**src/rtl/mux2x1_rr_arbiter.sv**
```systemverilog
// Purpose: round-robin arbiter that steers requester A or B onto one registered output, with bursts bounded by MAX_BURST.
// Latency: an input beat is accepted and appears on y one cycle later; throughput is 1 beat/cycle with no bubble on a switch.
// Backpressure: while y holds a beat and y_ready is low, both readies drop and all arbitration state is frozen.
//
// Ports:
//   clk, rst                     clock and synchronous active-high reset
//   a_valid/a_data/a_ready       requester A handshake
//   b_valid/b_data/b_ready       requester B handshake
//   y_valid/y_data/y_src/y_ready registered output beat, its source (0 = A, 1 = B) and downstream ready
module mux2x1_rr_arbiter #(
    parameter int WIDTH     = 8,
    parameter int MAX_BURST = 4
) (
    input  logic             clk,
    input  logic             rst,
    input  logic             a_valid,
    input  logic [WIDTH-1:0] a_data,
    output logic             a_ready,
    input  logic             b_valid,
    input  logic [WIDTH-1:0] b_data,
    output logic             b_ready,
    output logic             y_valid,
    output logic [WIDTH-1:0] y_data,
    output logic             y_src,
    input  logic             y_ready
);

    localparam int            CW      = $clog2(MAX_BURST + 1);
    localparam logic [CW-1:0] MAX_CNT = CW'(MAX_BURST);
    localparam logic [CW-1:0] ONE     = CW'(1);

    typedef enum logic [1:0] {
        IDLE    = 2'd0,
        GRANT_A = 2'd1,
        GRANT_B = 2'd2
    } state_t;

    state_t            state_q, state_d;
    logic [CW-1:0]     burst_cnt, cnt_d;
    logic              last, last_d;
    logic              y_valid_d, y_src_d;
    logic [WIDTH-1:0]  y_data_d;

    logic              sel_vld;   // some requester is selected this cycle
    logic              sel;       // 0 = A, 1 = B
    logic              cont;      // selection extends the current burst
    logic              slot_free;

    assign slot_free = !y_valid || y_ready;

    // The current holder keeps the grant until it drops valid or exhausts its
    // burst; after that, a lone requester wins, and a tie goes to whoever was
    // not served last.
    always_comb begin
        sel_vld = 1'b0;
        sel     = 1'b0;
        cont    = 1'b0;
        if (state_q == GRANT_A && a_valid && burst_cnt < MAX_CNT) begin
            sel_vld = 1'b1;
            sel     = 1'b0;
            cont    = 1'b1;
        end else if (state_q == GRANT_B && b_valid && burst_cnt < MAX_CNT) begin
            sel_vld = 1'b1;
            sel     = 1'b1;
            cont    = 1'b1;
        end else if (a_valid && b_valid) begin
            sel_vld = 1'b1;
            sel     = !last;
        end else if (a_valid) begin
            sel_vld = 1'b1;
            sel     = 1'b0;
        end else if (b_valid) begin
            sel_vld = 1'b1;
            sel     = 1'b1;
        end
    end

    assign a_ready = !rst && slot_free && sel_vld && !sel;
    assign b_ready = !rst && slot_free && sel_vld &&  sel;

    // Next-state and output-register logic; nothing moves unless the slot is free.
    always_comb begin
        state_d   = state_q;
        cnt_d     = burst_cnt;
        last_d    = last;
        y_valid_d = y_valid;
        y_data_d  = y_data;
        y_src_d   = y_src;
        if (slot_free) begin
            if (sel_vld) begin
                y_valid_d = 1'b1;
                y_data_d  = sel ? b_data : a_data;
                y_src_d   = sel;
                last_d    = sel;
                state_d   = sel ? GRANT_B : GRANT_A;
                // A switch, or a same-requester regrant after a full burst,
                // starts a fresh burst.
                cnt_d     = cont ? burst_cnt + ONE : ONE;
            end else begin
                y_valid_d = 1'b0;
                state_d   = IDLE;
                cnt_d     = '0;
            end
        end
    end

    always_ff @(posedge clk) begin
        if (rst) begin
            state_q   <= IDLE;
            burst_cnt <= '0;
            last      <= 1'b1;   // makes A win the first tie after reset
            y_valid   <= 1'b0;
            y_data    <= '0;
            y_src     <= 1'b0;
        end else begin
            state_q   <= state_d;
            burst_cnt <= cnt_d;
            last      <= last_d;
            y_valid   <= y_valid_d;
            y_data    <= y_data_d;
            y_src     <= y_src_d;
        end
    end

endmodule

```
**config.mk**
```make
export PLATFORM = ihp-sg13g2
export DESIGN_NAME = mux2x1_rr_arbiter
export DESIGN_NICKNAME = d
export VERILOG_FILES = /design/src/rtl/mux2x1_rr_arbiter.sv
export SDC_FILE = /design/constraint.sdc
export NUM_CORES = 1
export LEC_CHECK = 0
export ABC_AREA = 1
export BUFFER_PORTS_ARGS = -buffer_cell sg13g2_buf_2
export CORE_AREA = 22 22 85 88
export CTS_CLUSTER_DIAMETER = 50
export DETAILED_ROUTE_END_ITERATION = 8
export DIE_AREA = 0 0 107 110
export HOLD_SLACK_MARGIN = 0.03
export PLACE_DENSITY = 0.71
export SLEW_MARGIN = 20
export SYNTH_ARGS = -nofsm -noshare
export SYNTH_HDL_FRONTEND = slang
export SYNTH_SLANG_ARGS = --single-unit
```
**constraint.sdc**
```tcl
create_clock -name clk -period 1 [get_ports clk]
set_clock_uncertainty 0.2 [all_clocks]
set_input_delay 0.2 -clock clk [delete_from_list [all_inputs] [get_ports clk]]
set_output_delay 0.2 -clock clk [all_outputs]
set_load 0.02 [all_outputs]
```
## Word level (Yosys, flattened, before mapping)

Cells that the tools add are included.

| cells by class | value |
|---|---|
| $add $sub $neg | 1 |
| reduce and logical (&&, ||, !) cells | 15 |
| equal/unequal tests | 2 |
| order comparisons | 1 |
| muxes and demuxes | 17 |

Operators with widths:

| kind | number |
|---|---|
| two-way mux 1 bit | 12 |
| logical AND 1 bit | 9 |
| two-way mux 8 bit | 1 |
| two-way mux 3 bit | 2 |
| logical NOT 1 bit | 4 |
| two-way mux 2 bit | 2 |
| adder 3 x 1 -> 3 bit (second input constant) | 1 |
| < comparator 3 bit (second input constant) | 1 |
| == test 2 x 1 -> 1 bit (second input constant) | 1 |
| == test 2 bit (second input constant) | 1 |
| AND reduction 2 bit | 1 |
| logical OR 1 bit | 1 |

| word-level totals | value |
|---|---|
| bits in registers | 16 |
| bits of input ports | 21 |

## Logic depth before layout (Yosys ltp)

Gate-level depths: netlist (run 1).

| depth | value |
|---|---|
| depth in word-level cells | 7 |
| mapped depth | 8 |
| gate-level depth less buffers | 8 |

## Least setup slack after synthesis (run 1)

Ideal clock, no wire load.

| timing | value |
|---|---|
| kind | register to output |
| start point | register y_valid |
| end point | output b_ready |
| arrival time | 0.770 ns |
| slack | -0.170 ns |
| cell stages (with the launch flop) | 6 |
| buffers on the path | 1 |
| cell sequence | dfrbpq_1 nor2b_2 nor2_2 buf_8 nand4_1 inv_1 |

| on the way | value |
|---|---|
| longest elaborated chain between the ends | 5 |

RTL lines:

| element | line | text |
|---|---|---|
| start, declared | 22 | `output logic y_valid,` |
| start signal, assigned | 119 | `y_valid <= y_valid_d;` |
| logical NOT 1 bit | 49 | `assign slot_free = !y_valid \|\| y_ready;` |
| logical OR 1 bit | 49 |  |
| logical AND 1 bit (3 in a row) | 79 | `assign b_ready = !rst && slot_free && sel_vld && sel;` |
| end, declared | 21 | `output logic b_ready,` |

Every way passes these cells.

## Worst setup path after layout (run 1)

| timing | value |
|---|---|
| start point | register state_q[1] |
| end point | output a_ready |

| on the way | value |
|---|---|
| longest elaborated chain between the ends | 7 |

RTL lines:

| element | line | text |
|---|---|---|
| start, declared | 38 | `state_t state_q, state_d;` |
| start signal, assigned | 116 | `state_q <= state_d;` |
| == test 2 bit | 62 | `end else if (state_q == GRANT_B && b_valid && burst_cnt < MAX_CNT) begin` |
| logical AND 1 bit (2 in a row) | 62 |  |
| two-way mux 1 bit | 62 |  |
| two-way mux 1 bit | 58 | `if (state_q == GRANT_A && a_valid && burst_cnt < MAX_CNT) begin` |
| logical AND 1 bit or logical NOT 1 bit (tied branches) | 78 | `assign a_ready = !rst && slot_free && sel_vld && !sel;` |
| logical AND 1 bit * | 78 |  |
| end, declared | 18 | `output logic a_ready,` |

Every way passes the cells marked *; elsewhere a longest branch is shown, timed or not.

==> results.tsv, run 1 <==
stage	metric	value	unit
routing	wire length per cell	19.1	um
synthesis	commonest cells in the netlist	24 x nand2_1, 16 x dfrbpq_1, 16 x inv_1	
synthesis	Yosys reg bits	16	
routing	DRC	0	
floorplan	tap cell count	0	
timing	pins over their fanout limit	0	
clocking	worst-case clock buffer depth	2	
synthesis	cell area after synthesis	1660	um2
synthesis	Post-synth top flop	dfrbpq_1	
outcome	status	complete, but fails checks	
power_and_ir_drop	total power	1.56	mW
floorplan	I/O pin total	33	
worst_setup_path	Worst Setup End Kind	primary output	
synthesis	Synth area leader	dfrbpq_1	
finish	Fillers	218	
place	Inst Count DP	187	
place	area of placed instances	2210	um2
synthesis	synthesized area per cell	13.9	um2
timing	Rel. slew slack	92.9	%
min_path	min-delay src	a_data[2]	
timing	worst setup margin	-0.255	ns
worst_setup_path	critical path peak fanout	3	
worst_setup_path	Crit path buffers/inverters	2	
worst_setup_path	critical path data arrival time	0.85	ns
grt	largest net degree at the start of global routing	9	
timing	crit path time final	1.25	ns
worst_setup_path	crit path launch	state_q[1]	
synthesis	Yosys warnings	1	
timing	final setup fails	17	
clocking	Clock transition at path regs	0.06	ns
floorplan	die width	107	um
synthesis	share of the synthesized area in the top cell type	47.1	%
finish	non-filler cells in the finished layout	204	
finish	share of layout cells above drive strength 1	37.7	%
routing	total wire length	3.90	mm
grt	Overflow after GRT	0	
worst_setup_path	Max stage delay cell, worst path	dfrbpq_2	
clocking	number of buffers created by CTS	5	
worst_setup_path	CP startpoint kind	flip-flop	
power_and_ir_drop	Cell Pwr Density	619	nW/um2
power_and_ir_drop	VDD IR max	5.28	mV
finish	Nets	224	
timing	worst hold slack	0.0511	ns
routing	Via Count	940	
synthesis	register area share after synthesis	47.1	%
timing	period utilisation layout	125	%
grt	GRT Util Overall	4.92	%
synthesis	top cells by area, synth	dfrbpq_1 47%, nand2_1 10%, nor2b_1 7.6%, a21oi_1 6.5%, nand3_1 6.0%	
grt	initial antenna violation count	0	
finish	multi-input logic area	766	um2
worst_setup_path	Crit path largest cell delay	0.20	ns
finish	area delta synth->final	51.1	%
floorplan	Core Area	4040	um2
synthesis	most common cell in the netlist	nand2_1	
timing	Max Freq	797	MHz
worst_setup_path	worst path required time	0.60	ns
finish	number of inserted diodes	0	
flow_run	MaxCap Viol Count	0	
worst_setup_path	Crit path max-delay family	simple AND/OR/NAND/NOR gates	
clocking	TritonCTS Sinks	16	
routing	Initial DRC Count	59	
routing	Via density	4.61	
floorplan	die area	11800	um2
timing	fin. max-slew vios	0	
floorplan	Starting Density	41.2	%
place	post-DP HPWL	3.04	mm
worst_setup_path	Crit Path Category	flip-flop to primary output	
floorplan	Core Rows	17	
finish	Register Area	791	um2
power_and_ir_drop	Lkg Pwr	113	nW
outcome	violated checks	setup timing	
place	Port Buf Inserts	32	
routing	post-route antenna net violation count	0	
place	GP Congestion	0.475	
synthesis	Mapped Cells	120	
clocking	cts hold-fix bufs	0	
worst_setup_path	R2R Path Start	state_q[1]	
finish	cell area after layout	2510	um2
clocking	TritonCTS clock tree	done	
min_path	HP Class	input port to flip-flop	
timing	hold violation count in the final report	0	
clocking	root buffer cell	buf_2	
timing	unrepaired setup endpoints after global routing	yes	
grt	first-pass GRT wire length	6.16	mm
synthesis	post-synth cell types	21	
clocking	H-tree level count	2	
routing	DR pass1 iterations	4	
worst_setup_path	worst-path cell chain	nor2_2 -> nand3_1 -> nand2_2 -> nand2b_2 -> inv_2 -> buf_8	
place	pre-CTS WS	-0.166	ns
grt	vias in the first global route	1013	
timing	Worst-Margin Slew	0.177	ns
floorplan	Die Y	110	um
clocking	Clock Latency Late Sink	0.19	ns
worst reg2reg max path: stages (launching register included):
cell      delay [ns]
dfrbpq_2        0.20
nor2_2          0.06
nand3_1         0.14
buf_1           0.13
buf_1           0.08
nand2_2         0.05
nand3b_1        0.10
a21oi_1         0.10
power breakdown:
part | switching, mW | internal (mW) | total (mW)
logic | 0.162 | 0.173 | 0.335
registers | 0.0179 | 0.923 | 0.941
clock network | 0.149 | 0.132 | 0.281
total | 0.329 | 1.23 | 1.56
logic make-up (layout without fill, tap and decap cells):
kind of cell,Yosys count,after routing,synth area share (%)
buffers and inverters,20,89,8.40
AO/OA/AOI/OAI,15,15,8.18
AND/OR/NAND/NOR,68,68,35.9
flip-flops,16,16,47.1
other,1,16,0.436
routing by layer:
layer | part of all wire [%] | up-vias | GRT usage (%) | routed length, um
Metal5 | 0 | - | 0 | 0
Metal4 | 1.8 | 0 | 0 | 71
Metal3 | 40 | 14 | 7.23 | 1550
Metal2 | 58 | 390 | 13.1 | 2280
Metal1 | - | 536 | - | -
per-stage QoR:
step	utilization [%]	setup TNS [ns]
after floorplan	-	-0.147
after global placement	54.8	-1.53
after detailed placement	54.8	-1.97
after CTS	59.9	-2.54
after global routing	62.2	-3.25
final	62.2	-2.21
state kept, by name, summed over array words and instances, names as in the netlist:
register	count
state_q	2
y_valid	1
y_data	8
last	1
y_src	1
burst_cnt	3
repair_timing:
item	CTS	global route
pin swaps	6	3
setup buffers	17	10
gates resized for setup	11	24
setup endpoints to repair	17	17
layout make-up:
cell class,instances,area share [%]
multi-input cells,83,30.4
inverters,17,4.47
flip-flops and latches,16,31.5
tie cells,16,4.62
repair buffers,64,26.3
clock buffers,8,2.67
worst paths after layout:
kind / end / slack, ns / cells past startpoint
hold / removal: y_data[2] / 0.05 / 4
setup / recovery: a_ready / -0.25 / 6
hold reg to reg: burst_cnt[1] / 0.10 / 2
setup reg to reg: burst_cnt[2] / -0.19 / 7
cells in the final DEF, fill, tap and decap left out, types with 8 or more instances in the layout:
cell      netlist  final
a21oi_1        12     12
buf_1           1     22
buf_2           0     42
buf_8           1      8
dfrbpq_1       16     12
inv_1          16     12
nand2_1        24     19
nand2_2         4      9
nand3_1        11     11
nor2b_1        14     14
tiehi           1     16
Power figures use the tool's default switching activity.
==> run 2: changes to the inputs <==
--- a/config.mk
+++ b/config.mk
@@ -7,10 +7,10 @@
 export LEC_CHECK = 0
 export ABC_AREA = 1
 export BUFFER_PORTS_ARGS = -buffer_cell sg13g2_buf_2
-export CORE_AREA = 22 22 85 88
+export CORE_AREA = 20 20 83 86
 export CTS_CLUSTER_DIAMETER = 50
 export DETAILED_ROUTE_END_ITERATION = 8
-export DIE_AREA = 0 0 107 110
+export DIE_AREA = 0 0 103 106
 export HOLD_SLACK_MARGIN = 0.03
 export PLACE_DENSITY = 0.71
 export SLEW_MARGIN = 20
==> constraint.sdc (replaced) <==
create_clock -name clk -period 1 [get_ports clk]
set_clock_uncertainty 0.2 [all_clocks]
set_input_delay 0.2 -clock clk [delete_from_list [all_inputs] [get_ports clk]]
set_output_delay 0.2 -clock clk [all_outputs]
set_load 0.1 [all_outputs]
==> run 2 against run 1 <==
Against the previous run: the run still ends with setup timing unresolved; power rose by 13%; sequential power barely moved; register-to-register slack about the same; die area decreased by 7.2%; first-iteration DRC count shrank 22%; critical path type unchanged; largest cell class is now non-clock buffers; largest power group unchanged.
==> results.tsv, run 2 (synthesis results as in run 1) <==
stage	metric	value	unit	change
worst_setup_path	flop2flop setup slack	-0.18	ns	about the same
grt	initial antenna violation count	0		unchanged
finish	area delta synth->final	65.6	%	
finish	max FFs per register	8		unchanged
outcome	violated checks	setup timing		
timing	final setup fails	17		unchanged
timing	unrepaired setup endpoints after global routing	yes		
place	Inst Count DP	190		+1.6%
routing	DR pass1 iterations	5		+1
finish	leading cell types in the layout, fill and taps excluded	32 x buf_2, 22 x nand2_1, 22 x buf_1		
grt	Overflow after GRT	0		unchanged
routing	sum of routed wire segments on Metal2	2.45	mm	+7.5%
finish	cell area after layout	2760	um2	+9.6%
timing	Max Freq	767	MHz	-3.8%
worst_setup_path	Crit path max-delay family	buffers and inverters		
place	GP Congestion	0.511		+7.6%
floorplan	Core Rows	16		-1
finish	non-filler cells in the finished layout	207		+1.5%
power_and_ir_drop	Cell Pwr Density	639	nW/um2	+3.1%
floorplan	die width	103	um	-3.7%
clocking	TritonCTS clock tree	done		
floorplan	Die Y	106	um	-3.6%
power_and_ir_drop	Int Power	1.29	mW	+4.8%
worst_setup_path	Crit path buffers/inverters	4		+2
power_and_ir_drop	share of power burned in registers	53.7	%	-6.7 points
worst_setup_path	Worst Setup End Kind	primary output		
floorplan	tap cell count	0		unchanged
power_and_ir_drop	clock group share of total power	16.2	%	-1.9 points
min_path	HP Class	input port to flip-flop		
power_and_ir_drop	Lkg Pwr	86.1	nW	-24%
floorplan	I/O pin total	33		unchanged
power_and_ir_drop	P_sw	0.472	mW	+44%
routing	Top Layer Used	Metal4		
power_and_ir_drop	VDD IR max	5.26	mV	-0.40%
outcome	status	complete, but fails checks		
worst_setup_path	critical path data arrival time	0.90	ns	+0.05 ns
routing	post-route antenna net violation count	0		unchanged
finish	number of inserted diodes	0		unchanged
grt	first-pass GRT wire length	6.44	mm	+4.6%
routing	Via Count	987		+5.0%
finish	commonest non-fill, non-tap cell in the layout	buf_2		
clocking	Clock Latency Late Sink	0.18	ns	about the same
routing	total wire length	4.18	mm	+7.2%
floorplan	Core Area	3770	um2	-6.6%
timing	period utilisation layout	130	%	+4.9 points
worst_setup_path	CP startpoint kind	flip-flop		
worst_setup_path	worst-path cell chain	nor2_1 -> nand3_1 -> buf_4 -> nand4_1 -> buf_2 -> inv_4 -> buf_16		
floorplan	Starting Density	44.1	%	+2.9 points
timing	worst setup margin	-0.304	ns	-0.0495 ns
finish	Nets	227		+1.3%
clocking	number of buffers created by CTS	5		unchanged
clocking	root buffer cell	buf_2		
grt	largest net degree at the start of global routing	9		unchanged
floorplan	die area	10900	um2	-7.2%
timing	fin. max-slew vios	0		unchanged
grt	vias in the first global route	1049		+3.6%
routing	DRC	0		unchanged
routing	WL Metal4	74	um	+4.2%
worst_setup_path	worst path required time	0.60	ns	about the same
timing	Rel. slew slack	93.9	%	+0.93 points
place	area of placed instances	2330	um2	+5.1%
place	Port Buf Inserts	32		unchanged
clocking	Clock transition at path regs	0.05	ns	about the same
worst_setup_path	Crit path largest cell delay	0.20	ns	about the same
finish	Biggest register	y_data		
flow_run	MaxCap Viol Count	0		unchanged
power_and_ir_drop	Logic pwr share	30.2	%	+8.7 points
clocking	TritonCTS Sinks	16		unchanged
timing	crit path time final	1.30	ns	+0.0495 ns
timing	hold violation count in the final report	0		unchanged
finish	share of layout cells above drive strength 1	40.1	%	+2.4 points
finish	Top Registers	y_data x8, burst_cnt x3, state_q x2		
worst_setup_path	Crit Path Category	flip-flop to primary output		
worst_setup_path	Max stage delay cell, worst path	dfrbpq_2		
power_and_ir_drop	switch share	26.8	%	+5.7 points
clocking	worst-case clock buffer depth	2		unchanged
finish	Fillers	192		-12%
place	post-DP HPWL	3.09	mm	+1.6%
timing	Worst-Margin Slew	0.154	ns	-0.0233 ns
routing	wire length per cell	20.2	um	+5.6%
worst_setup_path	critical path peak fanout	4		+1
clocking	H-tree level count	2		unchanged
grt	GRT Util Overall	5.51	%	+0.59 points
routing	Via density	4.77		+3.5%
timing	pins over their fanout limit	0		unchanged
routing	Metal3 routed WL	1.66	mm	+6.8%
routing	Initial DRC Count	46		-22%
## run 2: cell count changes in the layout (fill, tap and decap cells not counted), moves of 3 or more
cell / change
buf_2: -10
buf_4: +9
a21oi_1: -8
a21oi_2: +8
buf_16: +3
inv_2: -3
nand2_1: +3
nand2_2: -3
## run 2: path summary, 6_finish.rpt
| path | startpoint | endpoint | cells past startpoint |
|---|---|---|---|
| min | a_data[4] | y_data[4] | 4 |
| max | burst_cnt[2] | b_ready | 7 |
| min reg2reg | burst_cnt[1] | burst_cnt[1] | 2 |
| max reg2reg | burst_cnt[2] | state_q[0] | 9 |
## run 2: through the flow
stage	hold WS [ns]	power [mW]	setup WS [ns]	TNS, ns	utilization (%)
finish	0.0606	1.76	-0.304	-2.27	73.0
global route	0.0401	1.83	-0.376	-3.24	73.0
CTS	0.0498	1.71	-0.310	-1.82	69.2
detailed placement	0.0842	1.37	-0.202	-2.89	61.6
global placement	0.0712	1.36	-0.177	-2.41	61.6
floorplan	0.0614	1.23	-0.392	-2.56	-
## run 2: power by group through the flow
| stage | clock (mW) | combinational, mW | sequential, mW |
|---|---|---|---|
| final | 0.284 | 0.531 | 0.944 |
| after global routing | 0.323 | 0.562 | 0.946 |
| after CTS | 0.291 | 0.479 | 0.941 |
| after detailed placement | 0 | 0.417 | 0.952 |
| after global placement | 0 | 0.411 | 0.950 |
| after floorplan | 0 | 0.159 | 1.07 |
## run 2: worst reg2reg max path: stages (launching register included)
cell      delay (ns)
dfrbpq_2        0.20
nor2_1          0.06
nand3_1         0.08
buf_4           0.10
nand2_2         0.05
nand2b_2        0.10
buf_1           0.09
buf_1           0.07
buf_1           0.06
o21ai_1         0.03
## run 2: per-layer routing
layer,track usage [%],vias to the layer above
Metal2,15.5,429
Metal4,0,0
Metal3,7.74,13
Metal5,0,-
Metal1,-,545
## run 2: layout make-up
class | count | area, um2 | area share [%]
multi-input cells | 83 | 795 | 28.8
repair buffers | 67 | 862 | 31.3
flip-flops and latches | 16 | 791 | 28.7
clock buffers | 8 | 67.1 | 2.44
tie cells | 16 | 116 | 4.21
inverters | 17 | 125 | 4.54
## run 2: timing repair
action                     4_1_cts  5_1_grt
hold buffers                     0        0
setup endpoints to repair       25       22
setup buffers                    8        8
pin swaps                        0        5
resized for setup               29       23
==> run 3: changes to the inputs <==
--- a/config.mk
+++ b/config.mk
@@ -7,12 +7,14 @@
 export LEC_CHECK = 0
 export ABC_AREA = 1
 export BUFFER_PORTS_ARGS = -buffer_cell sg13g2_buf_2
-export CORE_AREA = 20 20 83 86
+export CELL_PAD_IN_SITES_DETAIL_PLACEMENT = 1
+export CELL_PAD_IN_SITES_GLOBAL_PLACEMENT = 1
+export CORE_MARGIN = 20
+export CORE_UTILIZATION = 34
 export CTS_CLUSTER_DIAMETER = 50
 export DETAILED_ROUTE_END_ITERATION = 8
-export DIE_AREA = 0 0 103 106
 export HOLD_SLACK_MARGIN = 0.03
-export PLACE_DENSITY = 0.71
+export PLACE_DENSITY_LB_ADDON = 0.1
 export SLEW_MARGIN = 20
 export SYNTH_ARGS = -nofsm -noshare
 export SYNTH_HDL_FRONTEND = slang
==> run 3 against run 2 <==
Against the previous run: power increased by 2.0%; sequential share of layout area increased by 1.7 points; the flow still finishes with violations (setup timing); non-clock buffer count down 3; maximum frequency is 1.2% lower; worst hold slack about the same; cell count is 1.4% lower.
==> results.tsv, run 3 (synthesis results as in run 1) <==
stage	metric	value	unit	change
grt	first-pass GRT wire length	6.70	mm	+3.9%
floorplan	I/O pin total	33		unchanged
grt	GRT Util Overall	5.15	%	-0.36 points
min_path	min-delay src	a_data[1]		
power_and_ir_drop	P_sw	0.464	mW	-1.7%
finish	max FFs per register	8		unchanged
clocking	root buffer cell	buf_4		
worst_setup_path	worst-path cell chain	nand2_2 -> inv_2 -> nand2_2 -> nand2_2 -> buf_2 -> nand2_2 -> nand2b_2 -> inv_8 -> buf_16		
finish	commonest non-fill, non-tap cell in the layout	buf_2		
worst_setup_path	Crit Path Category	flip-flop to primary output		
power_and_ir_drop	clock group share of total power	21.3	%	+5.1 points
worst_setup_path	most frequent CP cell	nand2_2		
timing	crit path time final	1.32	ns	+0.0163 ns
routing	wire length per cell	21.2	um	+4.8%
routing	WL Metal4	28	um	-62%
worst_setup_path	critical path peak fanout	3		-1
routing	DRC	0		unchanged
power_and_ir_drop	switch share	25.9	%	-0.98 points
timing	final setup fails	17		unchanged
power_and_ir_drop	VDD IR max	5.98	mV	+14%
power_and_ir_drop	Int Power	1.33	mW	+3.3%
finish	Nets	224		-1.3%
clocking	number of buffers created by CTS	5		unchanged
worst_setup_path	CP startpoint kind	flip-flop		
clocking	worst-case clock buffer depth	2		unchanged
place	post-DP HPWL	3.49	mm	+13%
timing	hold violation count in the final report	0		unchanged
worst_setup_path	R2R Path Start	state_q[1]		
timing	Worst-Margin Slew	0.176	ns	+0.0216 ns
grt	vias in the first global route	1056		+0.67%
timing	pins over their fanout limit	0		unchanged
outcome	status	complete, but fails checks		
floorplan	tap cell count	0		unchanged
timing	fin. max-slew vios	0		unchanged
finish	Top Registers	y_data x8, burst_cnt x3, state_q x2		
timing	Max Freq	757	MHz	-1.2%
power_and_ir_drop	share of power burned in registers	52.6	%	-1.1 points
grt	largest net degree at the start of global routing	9		unchanged
floorplan	Starting Density	37.2	%	-6.9 points
flow_run	MaxCap Viol Count	0		unchanged
grt	initial antenna violation count	0		unchanged
routing	DR pass1 iterations	4		-1
finish	cell area after layout	2600	um2	-5.7%
clocking	TritonCTS Sinks	16		unchanged
routing	Metal3 routed WL	1.78	mm	+7.4%
timing	worst setup margin	-0.321	ns	-0.0163 ns
place	Port Buf Inserts	32		unchanged
power_and_ir_drop	Cell Pwr Density	690	nW/um2	+8.1%
power_and_ir_drop	Lkg Pwr	111	nW	+29%
clocking	H-tree level count	2		unchanged
finish	Fillers	339		+77%
finish	area delta synth->final	56.3	%	
worst_setup_path	Crit path max-delay family	simple AND/OR/NAND/NOR gates		
routing	total wire length	4.32	mm	+3.3%
floorplan	Die Y	110	um	+3.7%
routing	sum of routed wire segments on Metal2	2.51	mm	+2.6%
worst_setup_path	worst path required time	0.60	ns	about the same
place	GP Congestion	0.507		-0.69%
place	pre-CTS WS	-0.215	ns	-0.0130 ns
finish	Biggest register	y_data		
timing	Rel. slew slack	93.0	%	-0.86 points
outcome	violated checks	setup timing		
clocking	TritonCTS clock tree	done		
place	area of placed instances	2350	um2	+1.0%
min_path	HP Class	input port to flip-flop		
clocking	Clock Latency Late Sink	0.19	ns	about the same
timing	unrepaired setup endpoints after global routing	yes		
floorplan	Core Rows	17		+1
routing	Via density	4.71		-1.2%
routing	Initial DRC Count	34		-26%
timing	period utilisation layout	132	%	+1.6 points
worst_setup_path	Worst Setup End Kind	primary output		
worst_setup_path	Max stage delay cell, worst path	dfrbpq_2		
grt	Overflow after GRT	0		unchanged
worst_setup_path	critical path data arrival time	0.92	ns	+0.02 ns
finish	number of inserted diodes	0		unchanged
clocking	Clock transition at path regs	0.04	ns	about the same
floorplan	die area	12100	um2	+11%
worst_setup_path	Crit path largest cell delay	0.21	ns	about the same
finish	share of layout cells above drive strength 1	33.8	%	-6.3 points
finish	leading cell types in the layout, fill and taps excluded	26 x buf_2, 25 x buf_1, 22 x nand2_1		
floorplan	die width	110	um	+6.8%
floorplan	Core Area	4470	um2	+19%
routing	post-route antenna net violation count	0		unchanged
worst_setup_path	Crit path buffers/inverters	4		unchanged
routing	Via Count	961		-2.6%
worst_setup_path	crit path launch	state_q[1]		
power_and_ir_drop	Logic pwr share	26.1	%	-4.1 points
[run 3: power by group through the flow]
stage	Combinational (mW)	Clock (mW)	Sequential, mW
finish	0.468	0.382	0.945
floorplan	0.159	0	1.07
CTS	0.452	0.391	0.945
detailed placement	0.430	0	0.952
global route	0.504	0.417	0.948
global placement	0.422	0	0.949
[run 3: area by class of cell]
type                       instances  area, um2  area share, %
sequential                        16        789           30.4
multi-input combinational         83        751           28.9
timing repair buffer              64        735           28.3
tie                               16        116           4.47
inverter                          17        114           4.40
clock buffer                       8       94.3           3.63
[run 3: layer usage]
metal	up-vias	track usage (%)	share of wire, %
Metal5	-	0	0
Metal3	6	8.04	41
Metal2	418	13.2	58
Metal1	537	-	-
Metal4	0	0	0.65
[run 3: path summary, 6_finish.rpt]
path / end / slack (ns) / cells after the start
setup / recovery: a_ready / -0.32 / 9
hold / removal: y_data[1] / 0.06 / 4
setup reg to reg: y_data[7] / -0.18 / 9
hold reg to reg: burst_cnt[1] / 0.10 / 2
[run 3: per-stage QoR]
| step | hold slack (ns) | utilization [%] | std cells | TNS [ns] | total power [mW] |
|---|---|---|---|---|---|
| 3_3_place_gp | 0.0757 | 52.5 | 191 | -2.50 | 1.37 |
| 2_1_floorplan | 0.0614 | - | 135 | -2.56 | 1.23 |
| 3_5_place_dp | 0.0860 | 52.5 | 191 | -2.96 | 1.38 |
| 5_1_grt | 0.0566 | 58.1 | 204 | -3.99 | 1.87 |
| 4_1_cts | 0.0559 | 56.5 | 201 | -2.66 | 1.79 |
| 6_report | 0.0602 | 58.1 | 204 | -2.68 | 1.80 |
[run 3: what timing repair did]
| item | in CTS | in global routing |
|---|---|---|
| hold buffers | 0 | 0 |
| gates resized for setup | 14 | 9 |
| hold endpoints to repair | 0 | 0 |
| endpoints found under the setup margin | 23 | 22 |
| setup buffers | 3 | 5 |
| pin swaps | 2 | 5 |
[run 3: worst reg2reg max path, stage delays in order (launching register included)]
cell and delay (ns):
dfrbpq_2 0.20, nor2_2 0.06, nand3_1 0.14, buf_1 0.13
buf_1 0.07, buf_1 0.07, nand3_1 0.04, nand2_1 0.05
nor2b_1 0.06, nor2b_1 0.04
